==> config.mk <==
export PLATFORM = asap7
export DESIGN_NAME = txn_arbiter
export DESIGN_NICKNAME = d
export VERILOG_FILES = /design/src/rtl/txn_arb_pkg.sv /design/src/rtl/txn_arbiter_lane.sv /design/src/rtl/txn_arbiter.sv
export SDC_FILE = /design/constraint.sdc
export NUM_CORES = 1
export LEC_CHECK = 0
export BUFFER_PORTS_ARGS = -buffer_cell BUFx2_ASAP7_75t_R
export CAP_MARGIN = 20
export CORE_MARGIN = 0.5
export CORE_UTILIZATION = 49
export CORNER = WC
export DETAILED_ROUTE_END_ITERATION = 10
export PLACE_DENSITY = 0.82
export SYNTH_ARGS = -nofsm -noshare
export SYNTH_HDL_FRONTEND = slang
export SYNTH_HIERARCHICAL = 1
export SYNTH_MINIMUM_KEEP_SIZE = 0
export SYNTH_SLANG_ARGS = --single-unit
export TNS_END_PERCENT = 50
==> constraint.sdc <==
# times in ps, capacitances in fF
create_clock -name clk -period 390 [get_ports clk]
set_input_delay 78 -clock clk [delete_from_list [all_inputs] [get_ports clk]]
set_output_delay 78 -clock clk [all_outputs]
set_load 5 [all_outputs]
==> src/rtl/txn_arb_pkg.sv <==
// Shared types and constants for the transaction arbiter: lane state
// encoding, response codes and the requester-index width helper.
package txn_arb_pkg;

  typedef enum logic [1:0] {
    IDLE = 2'd0,
    BUSY = 2'd1,
    RESP = 2'd2
  } lane_state_e;

  localparam logic RESP_OK  = 1'b0;
  localparam logic RESP_ERR = 1'b1;

  // Width of a requester index; never narrower than one bit.
  function automatic int idx_width(input int n);
    return (n > 2) ? $clog2(n) : 1;
  endfunction

endpackage

==> src/rtl/txn_arbiter_lane.sv <==
// One arbitrated lane: round-robin grant, single outstanding transaction,
// slave wait timeout and completion routing back to the granted manager.
module arb_lane
  import txn_arb_pkg::*;
#(
  parameter int N_REQ      = 2,
  parameter int ADDR_WIDTH = 8,
  parameter int DATA_WIDTH = 32,
  parameter int ID_WIDTH   = 4,
  parameter int TIMEOUT    = 16,
  parameter bit READ_LANE  = 1'b0,
  parameter int IDX_W      = idx_width(N_REQ)
) (
  input  logic                          clk,
  input  logic                          rst,
  input  logic [N_REQ-1:0]              req_valid_i,
  input  logic [N_REQ*ADDR_WIDTH-1:0]   req_addr_i,
  input  logic [N_REQ*DATA_WIDTH-1:0]   req_data_i,
  input  logic [N_REQ*ID_WIDTH-1:0]     req_id_i,
  output logic [N_REQ-1:0]              cpl_ready_o,
  output logic                          cpl_resp_o,
  output logic                          s_valid_o,
  output logic [ADDR_WIDTH-1:0]         s_addr_o,
  output logic [ID_WIDTH+IDX_W-1:0]     s_id_o,
  output logic [DATA_WIDTH-1:0]         data_o,
  input  logic                          s_ready_i,
  input  logic                          s_resp_i,
  input  logic [DATA_WIDTH-1:0]         s_rdata_i
);

  localparam int CNT_W = $clog2(TIMEOUT);
  localparam logic [CNT_W-1:0] CNT_LAST = CNT_W'(TIMEOUT - 1);
  localparam logic [N_REQ-1:0] ONE_HOT0 = N_REQ'(1);

  lane_state_e               state_q;
  logic [IDX_W-1:0]          ptr_q;
  logic [IDX_W-1:0]          g_q;
  logic [CNT_W-1:0]          cnt_q;
  logic                      s_valid_q;
  logic [ADDR_WIDTH-1:0]     addr_q;
  logic [ID_WIDTH+IDX_W-1:0] id_q;
  // Write lane: latched write data. Read lane: returned read data.
  logic [DATA_WIDTH-1:0]     data_q;
  logic [N_REQ-1:0]          ready_q;
  logic                      resp_q;

  logic [IDX_W-1:0]          grant_d;
  logic [IDX_W-1:0]          ptr_d;
  logic                      req_any_d;

  function automatic logic [IDX_W-1:0] rr_pos(input logic [IDX_W-1:0] base, input int off);
    return IDX_W'((int'(base) + off) % N_REQ);
  endfunction

  // Round-robin search: walk backwards so the requester closest to ptr wins.
  always_comb begin
    grant_d   = '0;
    req_any_d = 1'b0;
    for (int k = N_REQ - 1; k >= 0; k--) begin
      grant_d   = req_valid_i[rr_pos(ptr_q, k)] ? rr_pos(ptr_q, k) : grant_d;
      req_any_d = req_any_d | req_valid_i[rr_pos(ptr_q, k)];
    end
    ptr_d = (grant_d == IDX_W'(N_REQ - 1)) ? '0 : grant_d + IDX_W'(1);
  end

  // Lane FSM with latched request fields and registered completion.
  always_ff @(posedge clk) begin
    if (rst) begin
      state_q   <= IDLE;
      ptr_q     <= '0;
      g_q       <= '0;
      cnt_q     <= '0;
      s_valid_q <= 1'b0;
      addr_q    <= '0;
      id_q      <= '0;
      data_q    <= '0;
      ready_q   <= '0;
      resp_q    <= RESP_OK;
    end else begin
      case (state_q)
        IDLE: begin
          ready_q <= '0;
          if (req_any_d) begin
            state_q   <= BUSY;
            g_q       <= grant_d;
            ptr_q     <= ptr_d;
            cnt_q     <= '0;
            s_valid_q <= 1'b1;
            addr_q    <= req_addr_i[grant_d*ADDR_WIDTH +: ADDR_WIDTH];
            id_q      <= {grant_d, req_id_i[grant_d*ID_WIDTH +: ID_WIDTH]};
            data_q    <= READ_LANE ? '0 : req_data_i[grant_d*DATA_WIDTH +: DATA_WIDTH];
          end
        end
        BUSY: begin
          if (s_ready_i) begin
            state_q   <= RESP;
            s_valid_q <= 1'b0;
            ready_q   <= ONE_HOT0 << g_q;
            resp_q    <= s_resp_i;
            data_q    <= READ_LANE ? s_rdata_i : data_q;
          end else if (cnt_q == CNT_LAST) begin
            // Slave never answered: abort with an error and zero data.
            state_q   <= RESP;
            s_valid_q <= 1'b0;
            ready_q   <= ONE_HOT0 << g_q;
            resp_q    <= RESP_ERR;
            data_q    <= READ_LANE ? '0 : data_q;
          end else begin
            cnt_q <= cnt_q + CNT_W'(1);
          end
        end
        RESP: begin
          state_q <= IDLE;
          ready_q <= '0;
        end
        default: begin
          state_q   <= IDLE;
          s_valid_q <= 1'b0;
          ready_q   <= '0;
        end
      endcase
    end
  end

  assign cpl_ready_o = ready_q;
  assign cpl_resp_o  = resp_q;
  assign s_valid_o   = s_valid_q;
  assign s_addr_o    = addr_q;
  assign s_id_o      = id_q;
  assign data_o      = data_q;

endmodule

==> src/rtl/txn_arbiter.sv <==
// Shares one slave write channel and one slave read channel between N_REQ
// managers; each channel is an independent arb_lane.
module txn_arbiter
  import txn_arb_pkg::*;
#(
  parameter int N_REQ      = 2,
  parameter int ADDR_WIDTH = 8,
  parameter int DATA_WIDTH = 32,
  parameter int ID_WIDTH   = 4,
  parameter int TIMEOUT    = 16,
  localparam int IDX_W     = idx_width(N_REQ)
) (
  input  logic                        clk,
  input  logic                        rst,
  input  logic [N_REQ-1:0]            m_wvalid,
  input  logic [N_REQ*ADDR_WIDTH-1:0] m_waddr,
  input  logic [N_REQ*DATA_WIDTH-1:0] m_wdata,
  input  logic [N_REQ*ID_WIDTH-1:0]   m_wid,
  output logic [N_REQ-1:0]            m_wready,
  output logic                        m_wresp,
  input  logic [N_REQ-1:0]            m_rvalid,
  input  logic [N_REQ*ADDR_WIDTH-1:0] m_raddr,
  input  logic [N_REQ*ID_WIDTH-1:0]   m_rid,
  output logic [N_REQ-1:0]            m_rready,
  output logic                        m_rresp,
  output logic [DATA_WIDTH-1:0]       m_rdata,
  output logic                        s_wvalid,
  output logic [ADDR_WIDTH-1:0]       s_waddr,
  output logic [DATA_WIDTH-1:0]       s_wdata,
  output logic [ID_WIDTH+IDX_W-1:0]   s_wid,
  input  logic                        s_wready,
  input  logic                        s_wresp,
  output logic                        s_rvalid,
  output logic [ADDR_WIDTH-1:0]       s_raddr,
  output logic [ID_WIDTH+IDX_W-1:0]   s_rid,
  input  logic                        s_rready,
  input  logic                        s_rresp,
  input  logic [DATA_WIDTH-1:0]       s_rdata
);

  arb_lane #(
    .N_REQ(N_REQ), .ADDR_WIDTH(ADDR_WIDTH), .DATA_WIDTH(DATA_WIDTH),
    .ID_WIDTH(ID_WIDTH), .TIMEOUT(TIMEOUT), .READ_LANE(1'b0)
  ) u_wr_lane (
    .clk(clk), .rst(rst),
    .req_valid_i(m_wvalid), .req_addr_i(m_waddr), .req_data_i(m_wdata), .req_id_i(m_wid),
    .cpl_ready_o(m_wready), .cpl_resp_o(m_wresp),
    .s_valid_o(s_wvalid), .s_addr_o(s_waddr), .s_id_o(s_wid), .data_o(s_wdata),
    .s_ready_i(s_wready), .s_resp_i(s_wresp), .s_rdata_i('0)
  );

  arb_lane #(
    .N_REQ(N_REQ), .ADDR_WIDTH(ADDR_WIDTH), .DATA_WIDTH(DATA_WIDTH),
    .ID_WIDTH(ID_WIDTH), .TIMEOUT(TIMEOUT), .READ_LANE(1'b1)
  ) u_rd_lane (
    .clk(clk), .rst(rst),
    .req_valid_i(m_rvalid), .req_addr_i(m_raddr), .req_data_i('0), .req_id_i(m_rid),
    .cpl_ready_o(m_rready), .cpl_resp_o(m_rresp),
    .s_valid_o(s_rvalid), .s_addr_o(s_raddr), .s_id_o(s_rid), .data_o(m_rdata),
    .s_ready_i(s_rready), .s_resp_i(s_rresp), .s_rdata_i(s_rdata)
  );

endmodule

==> flow_summary_export.csv, run 1 <==
group,metric,value,unit
layout,final_core_util,0.642,
placed_design,port_buffers,251,
floorplan,die_w,13.1,µm
global_routing,grt.m4_usage,0.0535,
worst_setup_path,endpoint_kind,"flop",
cts,cts_tree,"built",
cts,cts_setup_buffers,0,
cts,clock_latency,96,ps
detailed_routing,wire_per_inst,1.77,µm
layout,multi_input_area,27.4,µm²
worst_setup_path,critPathKind,"flop to flop",
global_routing,overflow,0,
worst_setup_path,critPathTopFamily,"compound AO/OA/AOI/OAI gates",
detailed_routing,routed-wl-m4,211,µm
placed_design,hpwl,1.16,mm
logic_synthesis,syn-instance-count,550,
logic_synthesis,seq_area_frac_synth,0.455,
logic_synthesis,synth-async-reset-ratio,0,
global_routing,grt_pass1_wl,2.34,mm
global_routing,grt_max_degree,36,
global_routing,grt_usage,0.104,
layout,num_antenna_cells,0,
cts,cts-htree-levels,3,
power_and_ir_drop,p_leak,1150,nW
floorplan,dieArea,172,µm²
sta,setup_viol,0,
worst_setup_path,cp-start-kind,"flop",
cts,cts_buffer_depth,2,
logic_synthesis,ys_ff_latch,112,
global_routing,grt_pass1_vias,5720,
floorplan,rows,44,
worst_setup_path,max_stage_delay,96,ps
detailed_routing,viasPerCell,6.69,
cts,cts_resized,0,
sta,hold_viol,0,
placed_design,gp_congestion,0.609,
sta,finalMaxSlewViolations,0,
detailed_routing,routed_wl,1.55,mm
detailed_routing,postRouteAntennaNets,0,
worst_setup_path,critPathArrivalTime,465,ps
sta,fin_crit_sh,0.954,
cts,holdBufCountCts,0,
worst_setup_path,cp_max_fo,32,
cts,cts_sinks,112,
power_and_ir_drop,ir_drop,0.00254,V
layout,area_growth,28.1,%
cts,numCtsBuffers,9,
logic_synthesis,syn_area,71.7,µm²
detailed_routing,dr_wl_m3,706,µm
logic_synthesis,yosysTopAreaCellShare,0.455,
outcome,status,"finished, final reports clean",
cts,cts-root-buf,"BUFx4",
layout,fin_nets,937,
detailed_routing,drt-initial-drc-count,129,
detailed_routing,drcViolationCount,0,
worst_setup_path,cp_slowest_cell,"DFFHQNx1",
logic_synthesis,post_synth_num_cell_types,30,
worst_setup_path,worstPathCellList,"OR4x1 > AND2x4 > OA21x2 > AO32x1",
detailed_routing,wl_m2,539,µm
logic_synthesis,synth.avg_cell_area,0.130,µm²
floorplan,start_util,0.501,
cts,clkTransAtPathRegs,49,ps
placed_design,dp_slack,27.4,ps
layout,regArea,32.7,µm²
worst_setup_path,critPathRequiredTime,483,ps
sta,relSlewSlack,0.538,
run,maxCapViolations,0,
floorplan,io_pins,252,
sta,maxClockFrequency,2690,MHz
logic_synthesis,synth_common_cells,"INVx1, DFFHQNx1, OA21x2",
logic_synthesis,synth.largest_area_cell,"DFFHQNx1",
sta,tightestPinTransition,148,ps
power_and_ir_drop,p_per_area,6880,mW/mm²
detailed_routing,via_count,5860,
sta,fin_ws,18.0,ps
hold_path,hp-class,"input port to flop",
layout,fillers,657,
logic_synthesis,synthTopCellsByArea,"DFFHQNx1, INVx1, OA21x2",
logic_synthesis,yosysWarnings,34,
global_routing,use_m2,0.219,
sta,grt_setup_unrepaired,"false",
logic_synthesis,synthMostInstantiatedCell,"INVx1",
global_routing,grt.busiest_layer,"M2",
floorplan,core-area,143,µm²
detailed_routing,first_pass_iters,4,
sta,min_period,372,ps
floorplan,die_y,13.1,µm
logic_synthesis,ys.flop_type,"DFFHQNx1",
layout,drive_above_1_share,0.542,
sta,tns,0,ps
global_routing,grt_util_m3,0.205,
worst_setup_path,path_buf_inv,0,
sta,skew,7.08,ps
routing by layer:
| layer | vias up | share of wire |
|---|---|---|
| M1 | 2312 | - |
| M2 | 2928 | 0.35 |
| M3 | 494 | 0.46 |
| M4 | 122 | 0.14 |
| M5 | 2 | 0.058 |
| M6 | 2 | 0 |
| M7 | - | 0 |
report_power, final:
| group | switching, mW | total [mW] | internal [mW] | leakage [nW] |
|---|---|---|---|---|
| clock network | 0.0881 | 0.166 | 0.0777 | 40.8 |
| logic | 0.0880 | 0.163 | 0.0744 | 805 |
| registers | 0.00795 | 0.303 | 0.295 | 301 |
| total | 0.184 | 0.632 | 0.447 | 1150 |
kinds of logic (layout without fill, tap and decap cells):
logic type	count (synthesis)	count (layout)	synth area share
XOR/XNOR	1	1	0.00224
AND/OR/NAND/NOR	81	81	0.105
AO/OA/AOI/OAI	162	162	0.274
buffers and inverters	193	432	0.163
other	1	0	0.000610
flip-flops	112	112	0.455
state kept, by name, indices dropped and copies added, names as in the netlist:
signal                 cells
u_wr_lane/s_id_o           4
u_wr_lane/s_valid_o        1
u_wr_lane/s_addr_o         8
u_rd_lane/s_addr_o         8
u_wr_lane/ptr_q            1
u_wr_lane/state_q          2
u_rd_lane/s_id_o           5
u_rd_lane/state_q          2
u_wr_lane/cpl_ready_o      2
u_rd_lane/cpl_resp_o       1
u_rd_lane/data_o          32
u_rd_lane/ptr_q            1
u_rd_lane/cpl_ready_o      2
u_wr_lane/cnt_q            4
u_wr_lane/cpl_resp_o       1
u_wr_lane/data_o          32
u_rd_lane/cnt_q            4
u_rd_lane/s_valid_o        1
u_wr_lane/g_q              1
final cells by class:
type | count | share of cell area
Inverter | 117 | 0.0558
Clock inverter | 3 | 0.00349
Clock buffer | 13 | 0.0205
Multi-Input combinational cell | 244 | 0.298
Sequential cell | 112 | 0.355
Tap cell | 88 | 0.0279
Timing Repair Buffer | 299 | 0.239
stage by stage:
step | cells | power [mW] | hold slack, ps | area (µm²)
detailed placement | 831 | 0.473 | 78.9 | 87.6
global placement | 831 | 0.471 | 78.8 | 87.6
CTS | 847 | 0.630 | 0.586 | 89.8
floorplan | 549 | 0.433 | 69.3 | 71.7
global route | 876 | 0.649 | 0.272 | 91.9
finish | 876 | 0.632 | 6.81 | 91.9
layout by cell type, fill, tap and decap left out, types with 2 or more instances in the layout:
cell type  count
NOR3x1         2
AND2x2        24
AO22x1         3
AOI21x1        4
OA21x2        44
DFFHQNx1     112
INVx1        116
OR4x1          2
BUFx4          9
INVx5          2
OAI21x1        3
NAND2x1        7
BUFx10         2
OR3x1          9
AO221x1       19
OR2x2          3
AO32x1        35
BUFx2        292
BUFx3          5
NOR2x1        19
AO222x2       22
AO21x1        18
AND3x1         7
AND2x4         3
AND4x1         2
OA211x2       13
worst paths after layout:
kind | cells past startpoint | from | slack (ps) | end
worst max-delay path | 4 | u_rd_lane/cnt_q[2]$_SDFFE_PP0P_ | 18 | u_rd_lane/data_o[8]$_SDFFE_PP0P_
worst min-delay path | 2 | s_rdata[29] | 7 | u_rd_lane/data_o[29]$_SDFFE_PP0P_
worst max register to register | 4 | u_rd_lane/cnt_q[2]$_SDFFE_PP0P_ | 18 | u_rd_lane/data_o[8]$_SDFFE_PP0P_
worst min register to register | 1 | u_wr_lane/cnt_q[3]$_SDFFE_PP0P_ | 80 | u_wr_lane/cnt_q[3]$_SDFFE_PP0P_
Power figures use the tool's default switching activity.
==> run 2, diff against run 1 <==
--- a/config.mk
+++ b/config.mk
@@ -6,7 +6,7 @@
 export NUM_CORES = 1
 export LEC_CHECK = 0
 export BUFFER_PORTS_ARGS = -buffer_cell BUFx2_ASAP7_75t_R
-export CAP_MARGIN = 20
+export CORE_ASPECT_RATIO = 0.5
 export CORE_MARGIN = 0.5
 export CORE_UTILIZATION = 49
 export CORNER = WC
==> run 2 against run 1 <==
Against the previous run:
- maximum frequency rose by 1.5%
- critical path type unchanged
- largest power group unchanged
- worst setup slack better by 5.4 ps
- clock power shrank 9%
==> flow_summary_export.csv, run 2 (synthesized netlist as in run 1, its figures left out) <==
group,metric,value,unit
power_and_ir_drop,p_sw_frac,0.294,
sta,relSlewSlack,0.538,
layout,final_core_util,0.640,
worst_setup_path,cp_slowest_cell,"DFFHQNx1",
layout,fillers,748,
worst_setup_path,worstPathCellList,"OR4x1 > AND2x4 > OA21x2 > AO32x1",
cts,cts_resized,0,
power_and_ir_drop,ir_drop,0.00199,V
placed_design,port_buffers,251,
floorplan,rows,31,
worst_setup_path,r2r_start,"u_rd_lane/cnt_q[2]$_SDFFE_PP0P_",
sta,skew,6.79,ps
detailed_routing,dr_wl_m3,733,µm
global_routing,grt_pass1_wl,2.34,mm
layout,final_common_cell,"BUFx2",
worst_setup_path,r2r_setup_slack,23,ps
detailed_routing,via_count,5819,
detailed_routing,first_pass_iters,3,
power_and_ir_drop,p_leak,1140,nW
sta,setup_viol,0,
detailed_routing,viasPerCell,6.80,
worst_setup_path,max_stage_delay,94,ps
detailed_routing,top_layer,"M5",
worst_setup_path,critPathTopFamily,"compound AO/OA/AOI/OAI gates",
worst_setup_path,path_buf_inv,0,
power_and_ir_drop,internal_power,0.435,mW
cts,holdBufCountCts,1,
detailed_routing,postRouteAntennaNets,0,
sta,tns,0,ps
floorplan,core-area,143,µm²
placed_design,gp_congestion,0.566,
cts,clkTransAtPathRegs,48,ps
layout,fin_nets,943,
placed_design,hpwl,1.17,mm
detailed_routing,wl_m2,538,µm
worst_setup_path,crit_start,"u_rd_lane/cnt_q[2]$_SDFFE_PP0P_",
power_and_ir_drop,p_seq_frac,0.491,
sta,maxClockFrequency,2730,MHz
floorplan,dieArea,173,µm²
power_and_ir_drop,p_per_area,6750,mW/mm²
cts,clock_latency,97,ps
sta,min_period,367,ps
worst_setup_path,endpoint_kind,"flop",
hold_path,hold_start,"m_wdata[62]",
worst_setup_path,critPathKind,"flop to flop",
layout,num_antenna_cells,0,
sta,fin_ws,23.4,ps
detailed_routing,routed-wl-m4,155,µm
cts,numCtsBuffers,9,
sta,hold_viol,0,
detailed_routing,drt-initial-drc-count,169,
sta,fin_crit_sh,0.940,
layout,drive_above_1_share,0.545,
outcome,status,"finished, final reports clean",
layout,area_growth,27.5,%
global_routing,grt_max_degree,33,
global_routing,grt_pass1_vias,5460,
cts,cts-root-buf,"BUFx4",
cts,cts_buffer_depth,2,
floorplan,start_util,0.502,
power_and_ir_drop,clockPowerShare,0.245,
power_and_ir_drop,finalPower,0.617,mW
run,maxCapViolations,0,
floorplan,die_w,18.1,µm
power_and_ir_drop,p_sw,0.181,mW
floorplan,io_pins,252,
power_and_ir_drop,p_comb_frac,0.265,
sta,finalMaxSlewViolations,0,
cts,cts_sinks,112,
global_routing,overflow,0,
placed_design,dp_slack,25.6,ps
floorplan,die_y,9.56,µm
worst_setup_path,critPathRequiredTime,486,ps
detailed_routing,wire_per_inst,1.81,µm
cts,cts_setup_buffers,0,
worst_setup_path,cp_max_fo,32,
sta,whs,6.60,ps
detailed_routing,drcViolationCount,0,
worst_setup_path,cp-start-kind,"flop",
cts,cts-htree-levels,3,
sta,tightestPinTransition,148,ps
detailed_routing,routed_wl,1.55,mm
cts,cts_tree,"built",
hold_path,hp-class,"input port to flop",
worst_setup_path,critPathArrivalTime,463,ps
layout,layout_common_cells,"BUFx2, INVx1, DFFHQNx1",
sta,grt_setup_unrepaired,"false",
global_routing,grt_usage,0.105,
-- run 2: changes by cell type in the layout (fill, tap and decap cells not counted), sizes merged --
cell,delta
CKINVDC,+1
INV,-2
BUF,+7
-- run 2: cell type report --
| type | count | area, µm² | share of cell area |
|---|---|---|---|
| clock inverters | 2 | 0.423 | 0.00462 |
| multi-input cells | 244 | 27.4 | 0.299 |
| repair buffers | 305 | 22.4 | 0.245 |
| inverters | 117 | 5.13 | 0.0561 |
| well taps | 62 | 1.81 | 0.0198 |
| flip-flops and latches | 112 | 32.7 | 0.357 |
| clock buffers | 14 | 1.69 | 0.0185 |
-- run 2: path summary, 6_finish.rpt --
kind / to / cells after the start
worst max register to register: u_rd_lane/data_o[26]$_SDFFE_PP0P_ / 4
worst min-delay path: u_wr_lane/data_o[30]$_SDFFE_PP0P_ / 2
worst max-delay path: u_rd_lane/data_o[26]$_SDFFE_PP0P_ / 4
worst min register to register: u_wr_lane/cnt_q[3]$_SDFFE_PP0P_ / 1
-- run 2: power by group through the flow --
stage                     clock network (mW)  registers (mW)  logic [mW]
after global routing                   0.159           0.304       0.170
final                                  0.151           0.303       0.163
after floorplan                            0           0.314       0.119
after CTS                              0.153           0.303       0.159
after detailed placement                   0           0.314       0.159
after global placement                     0           0.314       0.157
-- run 2: routing by layer --
layer,vias up,track usage
M1,2324,-
M2,2870,0.209
M3,445,0.210
M4,180,0.0479
M5,0,0.0472
M6,0,0
M7,-,0
-- run 2: worst register-to-register path: cells and delay by family (launching register included) --
family | cells | stage delay [ps]
compound gates | 2 | 160
simple gates | 2 | 112
flops | 1 | 94
-- run 2: through the flow --
stage          area (µm²)  cells
2_1_floorplan        71.7    549
3_3_place_gp         86.9    807
3_5_place_dp         86.9    807
4_1_cts              89.1    824
5_1_grt              91.4    856
6_report             91.4    856
==> run 3, diff against run 2 <==
--- a/config.mk
+++ b/config.mk
@@ -6,12 +6,14 @@
 export NUM_CORES = 1
 export LEC_CHECK = 0
 export BUFFER_PORTS_ARGS = -buffer_cell BUFx2_ASAP7_75t_R
+export CELL_PAD_IN_SITES_DETAIL_PLACEMENT = 1
+export CELL_PAD_IN_SITES_GLOBAL_PLACEMENT = 1
 export CORE_ASPECT_RATIO = 0.5
 export CORE_MARGIN = 0.5
-export CORE_UTILIZATION = 49
+export CORE_UTILIZATION = 36
 export CORNER = WC
 export DETAILED_ROUTE_END_ITERATION = 10
-export PLACE_DENSITY = 0.82
+export PLACE_DENSITY = 0.81
 export SYNTH_ARGS = -nofsm -noshare
 export SYNTH_HDL_FRONTEND = slang
 export SYNTH_HIERARCHICAL = 1
==> run 3 against run 2 <==
Against the previous run:
- die area up 33%
- power up 3.1%
- sequential power about the same
- sequential cell count unchanged
- critical path depth unchanged
- utilization down 16 points
- critical path type unchanged
- highest routed layer unchanged
- first-iteration DRC count down 14%
- register-to-register slack worse by 10 ps
- clock skew up 0.49 ps
- via count up 2.0%
- clock power up 9.9%
- routed wire length up 13%
==> flow_summary_export.csv, run 3 (synthesized netlist as in run 1, its figures left out) <==
group,metric,value,unit
cts,numCtsBuffers,9,
detailed_routing,wire_per_inst,1.99,µm
global_routing,grt_pass1_wl,2.75,mm
global_routing,overflow,0,
cts,cts_tree,"built",
worst_setup_path,r2r_start,"u_rd_lane/cnt_q[2]$_SDFFE_PP0P_",
cts,clkTransAtPathRegs,50,ps
sta,min_period,377,ps
worst_setup_path,r2r_setup_slack,13,ps
floorplan,core-area,193,µm²
layout,area_growth,30.2,%
sta,finalMaxSlewViolations,0,
hold_path,whs_path_depth,2,
power_and_ir_drop,ir_drop,0.00226,V
cts,clock_latency,101,ps
layout,fin_nets,961,
cts,cts-htree-levels,3,
cts,cts_sinks,112,
detailed_routing,drcViolationCount,0,
cts,cts_buffer_depth,2,
detailed_routing,postRouteAntennaNets,0,
floorplan,die_w,21.0,µm
floorplan,die_y,11.0,µm
global_routing,grt_pass1_vias,6077,
detailed_routing,routed_wl,1.76,mm
detailed_routing,viasPerCell,6.71,
worst_setup_path,critPathRequiredTime,489,ps
worst_setup_path,cp_max_fo,32,
placed_design,gp_congestion,0.570,
placed_design,hpwl,1.30,mm
worst_setup_path,crit_start,"u_rd_lane/cnt_q[2]$_SDFFE_PP0P_",
global_routing,grt_usage,0.0924,
sta,maxClockFrequency,2660,MHz
detailed_routing,drt-initial-drc-count,145,
sta,grt_setup_unrepaired,"false",
layout,fillers,1331,
detailed_routing,wl_m2,633,µm
cts,cts_resized,0,
hold_path,hp-class,"input port to flop",
worst_setup_path,cp-start-kind,"flop",
detailed_routing,first_pass_iters,4,
placed_design,port_buffers,251,
run,maxCapViolations,0,
sta,whs,9.84,ps
sta,tightestPinTransition,160,ps
detailed_routing,routed-wl-m4,129,µm
sta,hold_viol,0,
sta,tns,0,ps
worst_setup_path,r2r-end,"u_rd_lane/data_o[18]$_SDFFE_PP0P_",
global_routing,grt_max_degree,33,
worst_setup_path,endpoint_kind,"flop",
sta,fin_crit_sh,0.966,
hold_path,min_to,"u_wr_lane/data_o[2]$_SDFFE_PP0P_",
floorplan,start_util,0.371,
worst_setup_path,r2r_cells,4,
outcome,status,"finished, final reports clean",
sta,setup_viol,0,
sta,relSlewSlack,0.499,
hold_path,hold_start,"m_wdata[2]",
worst_setup_path,critPathKind,"flop to flop",
power_and_ir_drop,p_per_area,6820,mW/mm²
detailed_routing,dr_wl_m3,856,µm
layout,num_antenna_cells,0,
cts,holdBufCountCts,36,
layout,layout_common_cells,"BUFx2, INVx1, DFFHQNx1",
floorplan,dieArea,230,µm²
layout,final_common_cell,"BUFx2",
layout,drive_above_1_share,0.555,
detailed_routing,via_count,5933,
cts,cts_setup_buffers,0,
power_and_ir_drop,p_leak,1170,nW
sta,skew,7.29,ps
cts,cts-root-buf,"BUFx4",
floorplan,rows,36,
floorplan,io_pins,252,
worst_setup_path,critPathArrivalTime,476,ps
[run 3: changes by cell type in the layout (fill, tap and decap cells not counted), sizes merged]
cell / delta
BUF: +16
INV: +2
[run 3: layout make-up]
cell class | instances | area [µm²] | share of cell area
multi-input cells | 244 | 27.4 | 0.293
repair buffers | 323 | 23.7 | 0.254
clock inverters | 4 | 0.700 | 0.00750
clock buffers | 12 | 1.68 | 0.0180
flip-flops and latches | 112 | 32.7 | 0.350
well taps | 72 | 2.10 | 0.0225
inverters | 117 | 5.13 | 0.0550
[run 3: routing by layer]
metal | part of all wire | track usage
M3 | 0.49 | 0.187
M4 | 0.073 | 0.0322
M7 | 0 | 0
M5 | 0.080 | 0.0481
M6 | 0 | 0
M2 | 0.36 | 0.185
[run 3: how the worst max path moves through the flow]
stage,to,cells past startpoint
2_1_floorplan,u_rd_lane/data_o[26]$_SDFFE_PP0P_,6
3_3_place_gp,u_wr_lane/data_o[11]$_SDFFE_PP0P_,5
3_5_place_dp,u_wr_lane/cnt_q[2]$_SDFFE_PP0P_,5
4_1_cts,u_wr_lane/data_o[5]$_SDFFE_PP0P_,5
5_1_grt,u_wr_lane/s_addr_o[6]$_SDFFE_PP0P_,5
6_report,u_rd_lane/data_o[18]$_SDFFE_PP0P_,4
[run 3: critical path: stages (launching register included)]
cell	delay [ps]
DFFHQNx1	96
OR4x1	70
AND2x4	41
OA21x2	84
AO32x1	71
[run 3: through the flow]
stage          std cells  cell area [µm²]  setup slack (ps)  utilization  power (mW)
6_report             884             93.4              13.4        0.483       0.637
5_1_grt              884             93.4              3.75        0.483       0.657
4_1_cts              868             92.2              20.3        0.477       0.639
3_5_place_dp         816             87.2              26.8        0.451       0.475
3_3_place_gp         816             87.2              30.7        0.451       0.473
2_1_floorplan        549             71.7              18.6            -       0.433
[run 3: power by group]
part	internal, mW	switching (mW)	total, mW
Sequential	0.295	0.00787	0.303
Combinational	0.0767	0.0897	0.167
Clock	0.0718	0.0946	0.166
Total	0.443	0.192	0.637
